==> src/rtl/regfile_wb_arbiter_pkg.sv <==
// regfile_wb_pkg: shared types for the register-file write-port arbiter.
//   arbState_t   - arbiter FSM states (IDLE, STALL)
//   wbSource_t   - origin of the write held in the output register
//   queueEntry_t - one queued mul/div result {regNum, data, alive}
//   REG_ZERO     - hardwired-zero register index (writes to it are dropped)
package regfile_wb_pkg;

    localparam int REG_W  = 5;
    localparam int DATA_W = 32;

    localparam logic [REG_W-1:0] REG_ZERO = 5'd0;

    typedef enum logic {
        IDLE,
        STALL
    } arbState_t;

    typedef enum logic {
        SRC_PIPE,
        SRC_MD
    } wbSource_t;

    typedef struct packed {
        logic [REG_W-1:0]  regNum;
        logic [DATA_W-1:0] data;
        logic              alive;
    } queueEntry_t;

endpackage

==> src/rtl/regfile_wb_arbiter_if.sv <==
// regfile_wb_arbiter_if: bundles every non-clock/reset signal of the arbiter.
//   master modport - producers and decode side (drives wb_*, md_valid/reg/data,
//                    rd_addr1/2; observes md_ready, rf_*, stall_pipe, rd_pending*)
//   slave modport  - the arbiter itself (the reverse directions)
interface regfile_wb_arbiter_if;

    // pipeline writeback
    logic        wb_valid;
    logic [4:0]  wb_reg;
    logic [31:0] wb_data;
    // mul/div result handshake
    logic        md_valid;
    logic        md_ready;
    logic [4:0]  md_reg;
    logic [31:0] md_data;
    // register file write port
    logic        rf_we;
    logic [4:0]  rf_waddr;
    logic [31:0] rf_wdata;
    // pipeline control and decode hazard lookup
    logic        stall_pipe;
    logic [4:0]  rd_addr1;
    logic [4:0]  rd_addr2;
    logic        rd_pending1;
    logic        rd_pending2;

    modport master (
        output wb_valid, wb_reg, wb_data,
        output md_valid, md_reg, md_data,
        input  md_ready,
        input  rf_we, rf_waddr, rf_wdata,
        input  stall_pipe,
        output rd_addr1, rd_addr2,
        input  rd_pending1, rd_pending2
    );

    modport slave (
        input  wb_valid, wb_reg, wb_data,
        input  md_valid, md_reg, md_data,
        output md_ready,
        output rf_we, rf_waddr, rf_wdata,
        output stall_pipe,
        input  rd_addr1, rd_addr2,
        output rd_pending1, rd_pending2
    );

endinterface

==> src/rtl/regfile_wb_arbiter_wb_queue.sv <==
// wb_queue: DEPTH-entry FIFO of pending mul/div results.
//   clock, reset_n      - clock, async active-low reset (empties the queue)
//   pushEn, pushEntry   - write pushEntry at the tail
//   popEn               - retire the head entry
//   killEn, killReg     - clear alive on every stored entry whose regNum == killReg
//   matchReg1/2, match1/2 - combinational lookup: an alive entry targets matchRegX
//   head, count         - head entry and occupancy
// Slots are cleared to dead when popped, so alive implies the slot is occupied
// and the match/kill logic needs no occupancy mask.
module wb_queue
    import regfile_wb_pkg::*;
#(
    parameter int DEPTH = 2
) (
    input  logic                   clock,
    input  logic                   reset_n,
    input  logic                   pushEn,
    input  queueEntry_t            pushEntry,
    input  logic                   popEn,
    input  logic                   killEn,
    input  logic [REG_W-1:0]       killReg,
    input  logic [REG_W-1:0]       matchReg1,
    input  logic [REG_W-1:0]       matchReg2,
    output logic                   match1,
    output logic                   match2,
    output queueEntry_t            head,
    output logic [$clog2(DEPTH):0] count
);

    localparam int PW = $clog2(DEPTH);

    queueEntry_t     entries [DEPTH];
    logic [PW-1:0]   rdPtr;
    logic [PW-1:0]   wrPtr;

    always_ff @(posedge clock or negedge reset_n) begin
        if (!reset_n) begin
            rdPtr <= '0;
            wrPtr <= '0;
            count <= '0;
            for (int unsigned i = 0; i < DEPTH; i++) begin
                entries[i] <= '0;
            end
        end else begin
            // Kill first; the push below lands in an empty slot and therefore
            // keeps its alive bit even when it targets the killed register.
            if (killEn) begin
                for (int unsigned i = 0; i < DEPTH; i++) begin
                    if (entries[i].regNum == killReg) begin
                        entries[i].alive <= 1'b0;
                    end
                end
            end
            if (popEn) begin
                entries[rdPtr].alive <= 1'b0;
                rdPtr                <= rdPtr + 1'b1;
            end
            if (pushEn) begin
                entries[wrPtr] <= pushEntry;
                wrPtr          <= wrPtr + 1'b1;
            end
            case ({pushEn, popEn})
                2'b10:   count <= count + 1'b1;
                2'b01:   count <= count - 1'b1;
                default: count <= count;
            endcase
        end
    end

    always_comb begin
        match1 = 1'b0;
        match2 = 1'b0;
        for (int unsigned i = 0; i < DEPTH; i++) begin
            if (entries[i].alive && entries[i].regNum == matchReg1) match1 = 1'b1;
            if (entries[i].alive && entries[i].regNum == matchReg2) match2 = 1'b1;
        end
    end

    assign head = entries[rdPtr];

endmodule

==> src/rtl/regfile_wb_arbiter.sv <==
// regfile_wb_arbiter: shares the register-file write port between the pipeline
// writeback stage (priority) and a queue of mul/div results.
//   clock    - sole clock
//   reset_n  - asynchronous active-low reset
//   bus      - regfile_wb_arbiter_if.slave: wb_* request, md_* handshake,
//              registered rf_* write port and stall_pipe, rd_addr/rd_pending lookup
// A live pipeline write that keeps blocking an alive queued result for
// STARVE_LIMIT cycles moves the FSM to STALL, which asks upstream to hold
// wb_valid low until the head has popped.
module regfile_wb_arbiter
    import regfile_wb_pkg::*;
#(
    parameter int DEPTH        = 2,
    parameter int STARVE_LIMIT = 4
) (
    input  logic                 clock,
    input  logic                 reset_n,
    regfile_wb_arbiter_if.slave  bus
);

    localparam int CW = $clog2(DEPTH) + 1;
    localparam int SW = $clog2(STARVE_LIMIT + 1);
    localparam logic [SW-1:0] STARVE_LAST = SW'(STARVE_LIMIT - 1);

    arbState_t          state, nextState;
    logic [SW-1:0]      starveCnt, nextStarveCnt;
    logic               stallPipe, nextStallPipe;

    logic               rfWe;
    logic [REG_W-1:0]   rfWaddr;
    logic [DATA_W-1:0]  rfWdata;
    wbSource_t          rfSrc;

    queueEntry_t        head;
    queueEntry_t        pushEntry;
    logic [CW-1:0]      count;
    logic               qMatch1, qMatch2;

    logic               liveWb;
    logic               notEmpty;
    logic               full;
    logic               pushEn;
    logic               popEn;
    logic               blocked;

    assign liveWb   = bus.wb_valid && (bus.wb_reg != REG_ZERO);
    assign notEmpty = (count != '0);
    assign full     = (count == CW'(DEPTH));
    // Pushes to r0 complete the handshake but never occupy a slot.
    assign pushEn   = bus.md_valid && !full && (bus.md_reg != REG_ZERO);
    assign popEn    = !liveWb && notEmpty;
    assign blocked  = liveWb && notEmpty && head.alive;

    assign pushEntry = '{regNum: bus.md_reg, data: bus.md_data, alive: 1'b1};

    wb_queue #(
        .DEPTH (DEPTH)
    ) uQueue (
        .clock     (clock),
        .reset_n   (reset_n),
        .pushEn    (pushEn),
        .pushEntry (pushEntry),
        .popEn     (popEn),
        .killEn    (liveWb),
        .killReg   (bus.wb_reg),
        .matchReg1 (bus.rd_addr1),
        .matchReg2 (bus.rd_addr2),
        .match1    (qMatch1),
        .match2    (qMatch2),
        .head      (head),
        .count     (count)
    );

    always_ff @(posedge clock or negedge reset_n) begin
        if (!reset_n) begin
            state     <= IDLE;
            starveCnt <= '0;
            stallPipe <= 1'b0;
        end else begin
            state     <= nextState;
            starveCnt <= nextStarveCnt;
            stallPipe <= nextStallPipe;
        end
    end

    always_comb begin
        nextState     = state;
        nextStarveCnt = starveCnt;
        nextStallPipe = 1'b0;

        case (state)
            IDLE: begin
                if (blocked && starveCnt == STARVE_LAST) nextState = STALL;
            end
            STALL: begin
                if (popEn) nextState = IDLE;
            end
            default: nextState = IDLE;
        endcase

        if (popEn || !notEmpty) begin
            nextStarveCnt = '0;
        end else if (state == IDLE && blocked) begin
            nextStarveCnt = (starveCnt == STARVE_LAST) ? '0 : starveCnt + 1'b1;
        end

        // Raised one cycle after entering STALL and dropped right after the
        // pop, so upstream is held off for the minimum time.
        nextStallPipe = (state == STALL) && !popEn;
    end

    always_ff @(posedge clock or negedge reset_n) begin
        if (!reset_n) begin
            rfWe    <= 1'b0;
            rfWaddr <= '0;
            rfWdata <= '0;
            rfSrc   <= SRC_PIPE;
        end else begin
            rfWe <= liveWb || (popEn && head.alive);
            if (liveWb) begin
                rfWaddr <= bus.wb_reg;
                rfWdata <= bus.wb_data;
                rfSrc   <= SRC_PIPE;
            end else if (popEn && head.alive) begin
                rfWaddr <= head.regNum;
                rfWdata <= head.data;
                rfSrc   <= SRC_MD;
            end
        end
    end

    assign bus.md_ready   = !full;
    assign bus.rf_we      = rfWe;
    assign bus.rf_waddr   = rfWaddr;
    assign bus.rf_wdata   = rfWdata;
    assign bus.stall_pipe = stallPipe;

    // A mul/div result sitting in the output register is not yet in the
    // register file, so decode must still treat it as pending.
    assign bus.rd_pending1 = (bus.rd_addr1 != REG_ZERO) &&
        (qMatch1 || (rfWe && rfSrc == SRC_MD && rfWaddr == bus.rd_addr1));
    assign bus.rd_pending2 = (bus.rd_addr2 != REG_ZERO) &&
        (qMatch2 || (rfWe && rfSrc == SRC_MD && rfWaddr == bus.rd_addr2));

endmodule
==> src/flat_wrapper.sv <==
// flat-port wrapper written by rule: the top's interface ports become plain ports
module regfile_wb_arbiter_flat import regfile_wb_pkg::*;
#(
    parameter int DEPTH        = 2,
    parameter int STARVE_LIMIT = 4
)
  (clock, reset_n, bus_wb_valid, bus_wb_reg, bus_wb_data, bus_md_valid, bus_md_reg, bus_md_data, bus_md_ready, bus_rf_we, bus_rf_waddr, bus_rf_wdata, bus_stall_pipe, bus_rd_addr1, bus_rd_addr2, bus_rd_pending1, bus_rd_pending2);
  regfile_wb_arbiter_if bus_i ();
  input  logic clock;
  input  logic reset_n;
  input wire logic [$bits(bus_i.wb_valid)-1:0] bus_wb_valid;
  input wire logic [$bits(bus_i.wb_reg)-1:0] bus_wb_reg;
  input wire logic [$bits(bus_i.wb_data)-1:0] bus_wb_data;
  input wire logic [$bits(bus_i.md_valid)-1:0] bus_md_valid;
  input wire logic [$bits(bus_i.md_reg)-1:0] bus_md_reg;
  input wire logic [$bits(bus_i.md_data)-1:0] bus_md_data;
  output wire logic [$bits(bus_i.md_ready)-1:0] bus_md_ready;
  output wire logic [$bits(bus_i.rf_we)-1:0] bus_rf_we;
  output wire logic [$bits(bus_i.rf_waddr)-1:0] bus_rf_waddr;
  output wire logic [$bits(bus_i.rf_wdata)-1:0] bus_rf_wdata;
  output wire logic [$bits(bus_i.stall_pipe)-1:0] bus_stall_pipe;
  input wire logic [$bits(bus_i.rd_addr1)-1:0] bus_rd_addr1;
  input wire logic [$bits(bus_i.rd_addr2)-1:0] bus_rd_addr2;
  output wire logic [$bits(bus_i.rd_pending1)-1:0] bus_rd_pending1;
  output wire logic [$bits(bus_i.rd_pending2)-1:0] bus_rd_pending2;
  assign bus_i.wb_valid = bus_wb_valid;
  assign bus_i.wb_reg = bus_wb_reg;
  assign bus_i.wb_data = bus_wb_data;
  assign bus_i.md_valid = bus_md_valid;
  assign bus_i.md_reg = bus_md_reg;
  assign bus_i.md_data = bus_md_data;
  assign bus_md_ready = bus_i.md_ready;
  assign bus_rf_we = bus_i.rf_we;
  assign bus_rf_waddr = bus_i.rf_waddr;
  assign bus_rf_wdata = bus_i.rf_wdata;
  assign bus_stall_pipe = bus_i.stall_pipe;
  assign bus_i.rd_addr1 = bus_rd_addr1;
  assign bus_i.rd_addr2 = bus_rd_addr2;
  assign bus_rd_pending1 = bus_i.rd_pending1;
  assign bus_rd_pending2 = bus_i.rd_pending2;
  regfile_wb_arbiter #(.DEPTH(DEPTH), .STARVE_LIMIT(STARVE_LIMIT)) u_core (.clock(clock), .reset_n(reset_n), .bus(bus_i));
endmodule
==> config.mk <==
export PLATFORM = asap7
export DESIGN_NAME = regfile_wb_arbiter_flat
export DESIGN_NICKNAME = d
export VERILOG_FILES = /design/src/rtl/regfile_wb_arbiter_pkg.sv /design/src/rtl/regfile_wb_arbiter_if.sv /design/src/rtl/regfile_wb_arbiter_wb_queue.sv /design/src/rtl/regfile_wb_arbiter.sv /design/src/flat_wrapper.sv
export SDC_FILE = /design/constraint.sdc
export NUM_CORES = 1
export LEC_CHECK = 0
export ABC_AREA = 1
export BUFFER_PORTS_ARGS = -buffer_cell BUFx2_ASAP7_75t_R
export CAP_MARGIN = 0
export CORE_MARGIN = 1.5
export CORE_UTILIZATION = 45
export CORNER = BC
export DETAILED_ROUTE_END_ITERATION = 10
export MAX_ROUTING_LAYER = M5
export PLACE_DENSITY_LB_ADDON = 0.2
export SYNTH_ARGS = -nofsm -noshare
export SYNTH_HDL_FRONTEND = slang
export SYNTH_SLANG_ARGS = --single-unit
==> constraint.sdc <==
# times in ps, capacitances in fF
create_clock -name clock -period 335 [get_ports clock]
set_clock_uncertainty 5 [all_clocks]
set_input_delay 50.25 -clock clock [delete_from_list [all_inputs] [get_ports clock]]
set_output_delay 50.25 -clock clock [all_outputs]
set_load 1 [all_outputs]
==> results of run 1 <==
cell usage after synthesis, drive strengths merged:
library cell / n
AND4: 2
NAND2: 53
OR3: 1
NOR2: 89
OAI21: 45
AOI21: 9
INV: 86
OA21: 39
TIEHI: 1
OAI22: 1
OR2: 1
NOR3: 4
NAND3: 4
AO21: 75
AND2: 41
XNOR2: 16
BUF: 48
AND3: 77
XOR2: 26
OR4: 4
AOI22: 2
DFFASRHQN: 124
AOI211: 1
flip-flops by register name, indices dropped and copies added (netlist names), 2 cells and up:
| name | flops |
|---|---|
| u_core.uQueue.entries | 76 |
| u_core.starveCnt | 3 |
| u_core.bus.rf_wdata | 32 |
| u_core.uQueue.count | 2 |
| u_core.bus.rf_waddr | 5 |
power groups by stage:
stage | registers (mW) | logic [mW] | clock network [mW]
2_1_floorplan | 1.15 | 1.37 | 0
3_3_place_gp | 1.22 | 1.49 | 0
3_5_place_dp | 1.22 | 1.50 | 0
4_1_cts | 1.21 | 1.51 | 0.617
5_1_grt | 1.22 | 1.59 | 0.635
6_report | 1.20 | 1.51 | 0.612
final cells by class:
cell class	count	area, µm²
tie cells	124	5.424
repair buffers	174	13.12
flip-flops and latches	124	47.01
clock inverters	8	0.6998
fillers	1350	103.2
inverters	86	3.878
well taps	112	3.266
clock buffers	23	4.330
multi-input cells	490	49.35
worst reg2reg max path, stage by stage, from the launching register on:
cell	delay (ps)
DFFASRHQNx1	65
BUFx6f	31
NOR2x1	73
AO21x1	15
AND3x1	21
NOR2x1	11
OAI21x1	6
metal layers:
layer  vias up  global-route usage
M7           -                   -
M6           0                   -
M5           0             0.03232
M4          92             0.02367
M3         415              0.1566
M2        4034              0.1936
M1        2807                   -
final timing paths:
check	from	endpoint	slack, ps	cells after the start
min in group asynchronous	reset_n	u_core.bus.rf_wdata[10]	10	2
worst min-delay path	bus_md_data[2]	u_core.uQueue.entries[3]	3	2
worst min register to register	u_core.bus.rf_wdata[26]	u_core.bus.rf_wdata[26]	33	1
worst max register to register	u_core.uQueue.rdPtr	u_core.bus.rf_wdata[0]	92	6
worst max-delay path	u_core.uQueue.entries[74]	bus_rd_pending2	65	5
max in group asynchronous	reset_n	u_core.bus.rf_wdata[31]	227	3
through the flow:
| step | cell area [µm²] | setup slack, ps |
|---|---|---|
| floorplan | 110.4 | 148.2 |
| global placement | 119.4 | 81.04 |
| detailed placement | 119.4 | 80.32 |
| CTS | 126.6 | 64.94 |
| global route | 127.1 | 59.72 |
| finish | 127.1 | 65.39 |
cell families after synthesis:
logic type,after synthesis,synth area share
simple gates,276,0.2395
compound gates,172,0.1663
buf+inv,134,0.08218
flops,124,0.4475
xor+xnor,42,0.06413
other cells,1,0.0004164
timing repair:
| item | 4_1_cts | 5_1_grt |
|---|---|---|
| hold endpoints to repair | 31 | 6 |
| endpoints found under the setup margin | 0 | 0 |
| hold buffers | 30 | 6 |
==> reports/metrics.yaml, run 1 <==
power_and_ir_drop:
  swShare: 0.3727
  power.leakage_nw: 63.91
  clkPwrFrac: 0.184
  ir_worst_vdd_uv: 8053
  p_int_mw: 2.088
  switching_power_mw: 1.241
  pwr-share-comb: 0.454
  p_seq_frac: 0.362
  p_per_area_mw_per_mm2: 26200
  total_power_mw: 3.329
logic_synthesis:
  ys_ff_latch: 124
  synth_area_leaders: "DFFASRHQNx1, NOR2x1, AND3x1, AO21x1, OAI21x1"
  synth_area_leader_cell: "DFFASRHQNx1"
  ys_types: 33
  netlist.area_leader.share: 0.4475
  ys_seq_area_frac: 0.4475
  avgSynthCellArea_um2: 0.1402
  synth_warnings: 1
  synth_area_um2: 105.0
  netlist_instances: 749
grt:
  grt-ovfl-total: 0
  grt_first_pass_wirelength_um: 3582
  grt_start_max_net_pins: 76
  gr-usage-all-layers: 0.1075
  grt_pass1_vias: 6909
sta:
  tns_ps: 0
  rsz0062_at_grt: "no"
  max_slew_margin: 0.4183
  max_freq_ghz: 3.709
  drv_slew: 0
  max_slew.worst_pin.slew_ps: 186.1
  hold_slack_ps: 3.235
  finalSetupViolCount: 0
  min_period_over_period: 0.8048
  hold_viol_final: 0
  min_period_ps: 269.6
routing:
  wl_m3_um: 1056
  drtAntennaViolNets: 0
  top_layer: "M5"
  wl_per_cell_um: 1.971
  drt_first_pass_iters: 4
  drt_iter0_drc: 143
  drc_errors: 0
  wirelength_um: 2249
  wl_m2_um: 889
  route.m4.wl_um: 189
  vias: 7348
  viasPerCell: 6.440
cts:
  cts_tree: "done"
  clockRootBuffer: "BUFx4"
  clock_path_buffers: 2
  clk_pin_slew_ps: 12
  postCtsSetupBuffers: 0
  cts_max_level: 4
  cts_buffers: 17
  insertion_delay_ps: 62
  cts_sinks: 124
  ctsResizeCount: 0
placed_design:
  placed_cells: 1074
  io_buffers: 129
  hpwl_um: 1553
  gp_congestion: 0.5719
floorplan:
  die_w_um: 18.28
  io_pins: 130
  die_h_um: 18.28
  die_area_um2: 334.0
  fp-row-count: 56
  initial_core_util: 0.4562
  core-area_um2: 230.2
critical_path:
  end_kind: "output port"
  max_stage_delay_ps: 61
  crit_family: "flip-flops"
  cp_slowest_cell: "DFFASRHQNx1"
  crit_type: "register to output port"
  crit_chain: "XOR2x2, AND4x1, NAND3x1, AOI21x1, BUFx2"
  crit_buf_inv: 1
  timing.critical_path.arrival_ps: 214
  worst-endpoint-required_ps: 280
  start_kind: "register"
  critPathMaxFanout: 5
run_status:
  status: "completed"
cells_and_area:
  final_common_cell: "BUFx2"
  layoutNonFillerInstCount: 1141
  syn_to_final_growth_pct: 20.99
  num_antenna_cells: 0
  drive_above_1_share: 0.3265
  post-route-util: 0.5519
  final_cell_mix: "BUFx2, DFFASRHQNx1, TIEHIx1"
  nets: 1105
flow_run:
  max_cap_violations: 0
worst_hold_path:
  min_path_type: "input pin to register"
No activity file was read; power rests on OpenSTA's default activity.
==> run 2: changes to the inputs <==
ABC_AREA = 0   (was 1)
clock period = 267 ps   (was 335 ps; I/O delays follow)
==> reports/metrics.yaml, run 2 <==
run_status:
  status: "completed"
cts:
  cts_tree: "done"
  cts_buffers: 17
  clock_path_buffers: 2
  clockRootBuffer: "BUFx4"
  clk_pin_slew_ps: 11
  insertion_delay_ps: 61
  cts_sinks: 124
  cts_max_level: 4
sta:
  min_period_over_period: 0.9760
  max_freq_ghz: 3.837
  max_slew.worst_pin.slew_ps: 140.5
  finalSetupViolCount: 0
  hold_viol_final: 0
  max_slew_margin: 0.5609
  setup_ws_ps: 6.411
  rsz0062_at_grt: "no"
  min_period_ps: 260.6
  tns_ps: 0
  drv_slew: 0
floorplan:
  initial_core_util: 0.4581
  die_area_um2: 336.2
  die_h_um: 18.34
  core-area_um2: 231.1
  io_pins: 130
  fp-row-count: 56
  die_w_um: 18.34
power_and_ir_drop:
  total_power_mw: 4.525
  p_per_area_mw_per_mm2: 34500
  ir_worst_vdd_uv: 9617
  power.leakage_nw: 66.24
cells_and_area:
  drive_above_1_share: 0.4975
  multiInputGateArea_um2: 50.27
  top_register: "u_core.uQueue.entries"
  nets: 1091
  num-fill-cells: 1243
  final_area_um2: 131.2
  post-route-util: 0.5676
  largest_register_ffs: 76
  final_cell_mix: "BUFx2, DFFASRHQNx1, TIEHIx1"
  syn_to_final_growth_pct: 23.91
  regArea_um2: 47.01
  final_common_cell: "BUFx2"
  num_antenna_cells: 0
critical_path:
  crit_chain: "XOR2x2, AND5x1, AO22x1, OA21x2, BUFx3"
  reg2reg_from: "u_core.uQueue.count[0]"
  timing.critical_path.arrival_ps: 216
  critPathMaxFanout: 3
  crit_buf_inv: 1
  max_stage_delay_ps: 51
  start_kind: "register"
  crit_type: "register to output port"
  end_kind: "output port"
  cp_slowest_cell: "DFFASRHQNx1"
  critPathLaunch: "u_core.bus.rf_waddr[4]"
  crit_family: "flip-flops"
  worst-endpoint-required_ps: 222
placed_design:
  hpwl_um: 1623
  io_buffers: 129
  gp_congestion: 0.5841
  place_ws_ps: 51.83
  place_area_um2: 121.1
logic_synthesis:
  yosys_most_used_dff: "DFFASRHQNx1"
  synth_area_leader_cell: "DFFASRHQNx1"
  synth_area_leaders: "DFFASRHQNx1, OA31x2, AOI21x1, OA211x2, OA21x2"
  ys_ff_latch: 124
  yosysMostFrequentCell: "DFFASRHQNx1"
  avgSynthCellArea_um2: 0.1508
  netlist.area_leader.share: 0.4441
  synth_top_cells_by_count: "DFFASRHQNx1, INVx1, AND2x2, NAND2x1, OA21x2"
  ys_types: 40
  synth_warnings: 1
  synth_area_um2: 105.9
  async_reset_ff_frac: 1.000
  ys_seq_area_frac: 0.4441
  netlist_instances: 702
routing:
  drt_iter0_drc: 187
  vias: 7637
  wirelength_um: 2340
  drtAntennaViolNets: 0
  wl_per_cell_um: 2.076
  drt_first_pass_iters: 4
  drc_errors: 0
  route.m4.wl_um: 223
  viasPerCell: 6.776
  wl_m3_um: 1132
  wl_m2_um: 903
grt:
  grt_first_pass_wirelength_um: 3658
  grt_start_max_net_pins: 68
  grt_pass1_vias: 7044
  grt-ovfl-total: 0
  gr-usage-all-layers: 0.1090
flow_run:
  max_cap_violations: 0
worst_hold_path:
  min_path_type: "input pin to register"
  hold_start: "bus_md_data[30]"
-- run 2: cell count changes after synthesis, moves of 8 or more --
cell and delta:
OA31x2 +37, AO21x1 -52, NOR2x1 -87, NAND2x1 -8, OR2x2 +38, AO21x2 +18, OAI21x1 -44, OA211x2 +40
AOI21x1 +31, OR3x1 +40, AND3x1 -76
-- run 2: per-layer routing --
metal | vias up | share of wire | GRT usage
M3 | 471 | 0.48 | 0.1682
M1 | 2838 | - | -
M6 | 0 | 0 | -
M5 | 0 | 0.035 | 0.02394
M4 | 89 | 0.095 | 0.02645
M2 | 4239 | 0.39 | 0.1909
M7 | - | 0 | -
-- run 2: area by class of cell --
cell class | count | share of cell area
multi-input cells | 437 | 0.3833
flip-flops and latches | 124 | 0.3584
repair buffers | 212 | 0.1241
tie cells | 124 | 0.04135
clock buffers | 27 | 0.03646
inverters | 87 | 0.02912
well taps | 112 | 0.02490
clock inverters | 4 | 0.002446
-- run 2: worst paths after layout --
path	to	slack, ps	depth (start not counted)
worst max register to register	u_core.uQueue.entries[52]	44	3
worst min-delay path	u_core.uQueue.entries[69]	2	3
min in group asynchronous	u_core.uQueue.entries[48]	5	3
worst min register to register	u_core.rfSrc	36	1
max in group asynchronous	u_core.uQueue.rdPtr	211	3
worst max-delay path	bus_rd_pending1	6	5
-- run 2: metrics by stage --
step / cells / hold WS, ps
detailed placement: 1031 / 36.51
floorplan: 825 / 18.15
global route: 1127 / 0.03360
CTS: 1117 / 0.6377
global placement: 1031 / 36.34
finish: 1127 / 1.856
-- run 2: cell families after synthesis --
| logic type | Yosys count | share of synthesized area |
|---|---|---|
| XOR/XNOR | 37 | 0.05620 |
| flip-flops | 124 | 0.4441 |
| AO/OA/AOI/OAI | 212 | 0.2584 |
| buffers and inverters | 140 | 0.08058 |
| AND/OR/NAND/NOR | 188 | 0.1603 |
| other | 1 | 0.0004132 |
-- run 2: repair_timing --
action                                 CTS  global route
pin swaps                                0            10
hold buffers                            49             5
setup endpoints to repair                2             2
gates resized for setup                  0             2
setup buffers                            6             5
endpoints found under the hold margin   62             5
-- run 2: where the power goes --
part / internal, mW / total, mW / switching, mW
registers: 1.21 / 1.47 / 0.257
clock network: 0.493 / 0.776 / 0.283
logic: 1.25 / 2.28 / 1.04
-- run 2: worst reg2reg max path, stage delays in order (launching register included) --
cell and delay, ps:
DFFASRHQNx1 67, AOI221x1 33, AND2x2 61, AO21x2 41
==> run 3: changes to the inputs <==
CORE_UTILIZATION = 40   (was 45)
clock period = 270 ps   (was 267 ps; I/O delays follow)
==> reports/metrics.yaml, run 3 (synthesis results as in run 2) <==
floorplan:
  initial_core_util: 0.4088
  die_w_um: 19.27
  die_area_um2: 371.2
  die_h_um: 19.27
  fp-row-count: 59
  core-area_um2: 258.9
  io_pins: 130
sta:
  rsz0062_at_grt: "yes"
  finalSetupViolCount: 0
  min_period_ps: 264.3
  max_freq_ghz: 3.784
  hold_viol_final: 0
  max_slew_margin: 0.3548
  tns_ps: 0
  setup_ws_ps: 5.722
  min_period_over_period: 0.9788
  drv_slew: 0
  max_slew.worst_pin.slew_ps: 206.5
routing:
  drt_first_pass_iters: 3
  vias: 7678
  drt_iter0_drc: 149
  drtAntennaViolNets: 0
  drc_errors: 0
  wl_per_cell_um: 2.111
  wirelength_um: 2461
  viasPerCell: 6.585
cells_and_area:
  nets: 1124
  num-fill-cells: 1426
  syn_to_final_growth_pct: 26.34
  final_area_um2: 133.7
  final_cell_mix: "BUFx2, DFFASRHQNx1, TIEHIx1"
  num_antenna_cells: 0
  top_register: "u_core.uQueue.entries"
  final_common_cell: "BUFx2"
  drive_above_1_share: 0.5134
  largest_register_ffs: 76
power_and_ir_drop:
  p_per_area_mw_per_mm2: 33570
  power.leakage_nw: 67.65
  total_power_mw: 4.490
  ir_worst_vdd_uv: 12010
cts:
  cts_buffers: 17
  insertion_delay_ps: 62
  cts_sinks: 124
  clk_pin_slew_ps: 13
  clockRootBuffer: "BUFx4"
  cts_tree: "done"
  clock_path_buffers: 2
  cts_max_level: 4
critical_path:
  cp_slowest_cell: "DFFASRHQNx1"
  crit_chain: "BUFx3, AOI22x1, AND5x1, AO32x1, OA21x2, BUFx3"
  crit_family: "flip-flops"
  cpMostUsedCell: "BUFx3"
  crit_buf_inv: 2
  critPathLaunch: "u_core.bus.rf_waddr[1]"
  start_kind: "register"
  worst-endpoint-required_ps: 225
  end_kind: "output port"
  timing.critical_path.arrival_ps: 219
  max_stage_delay_ps: 52
  reg2reg_from: "u_core.uQueue.count[1]"
  critPathMaxFanout: 4
  crit_type: "register to output port"
flow_run:
  max_cap_violations: 0
placed_design:
  hpwl_um: 1685
  gp_congestion: 0.6113
  io_buffers: 129
  place_ws_ps: 54.89
  place_area_um2: 121.6
worst_hold_path:
  min_path_type: "input pin to register"
  hold_start: "bus_md_reg[2]"
run_status:
  status: "completed"
grt:
  gr-usage-all-layers: 0.1051
  grt-ovfl-total: 0
  grt_pass1_vias: 7326
  grt_start_max_net_pins: 60
  grt_first_pass_wirelength_um: 3782
-- run 3: cell count changes in the layout (fill, tap and decap cells not counted) --
cell	change
BUFx3	-2
BUFx2	+30
INVx5	+6
BUFx12	-1
-- run 3: worst paths after layout --
kind | cells after the start | end | slack, ps
worst max-delay path | 6 | bus_rd_pending2 | 6
max in group asynchronous | 5 | u_core.bus.rf_wdata[19] | 188
worst max register to register | 5 | u_core.uQueue.entries[2] | 44
worst min-delay path | 3 | u_core.uQueue.entries[73] | 3
worst min register to register | 1 | u_core.rfSrc | 36
min in group asynchronous | 4 | u_core.bus.rf_wdata[21] | 6
-- run 3: report_power, final --
part,switching [mW],internal [mW]
clock,0.319,0.456
sequential,0.246,1.20
combinational,1.04,1.24
total,1.60,2.89
-- run 3: final cells by class --
cell class                      instances  area, µm²  area share
Sequential cell                       124      47.01      0.3515
Tie cell                              124      5.424     0.04056
Inverter                               87      3.820     0.02857
Clock buffer                           21      4.184     0.03129
Multi-Input combinational cell        437      50.27      0.3759
Clock inverter                         10     0.9331    0.006978
Timing Repair Buffer                  245      18.65      0.1394
Tap cell                              118      3.441     0.02573
-- run 3: timing repair --
action | in CTS | in global routing
setup endpoints to repair | 1 | 2
endpoints found under the hold margin | 65 | 34
hold buffers | 54 | 34
setup buffers | 2 | 5
resized for setup | 0 | 1
pin swaps | 0 | 4
-- run 3: tightest hold or removal path: stages --
cell    delay (ps)
BUFx2           11
BUFx2           14
AO21x1          15
-- run 3: layer usage --
layer,vias up,share of wire,wire length (µm),global-route usage
M7,-,0,0,-
M6,0,0,0,-
M5,0,0.048,117,0.02686
M4,96,0.073,179,0.02092
M3,400,0.48,1188,0.1605
M2,4279,0.40,975,0.1867
M1,2903,-,-,-
-- run 3: through the flow --
step	hold slack (ps)	util	instances
after floorplan	18.60	-	825
after global placement	36.02	0.4695	1040
after detailed placement	36.60	0.4695	1040
after CTS	0.04895	0.5052	1127
after global routing	0.06856	0.5165	1166
final	2.692	0.5165	1166
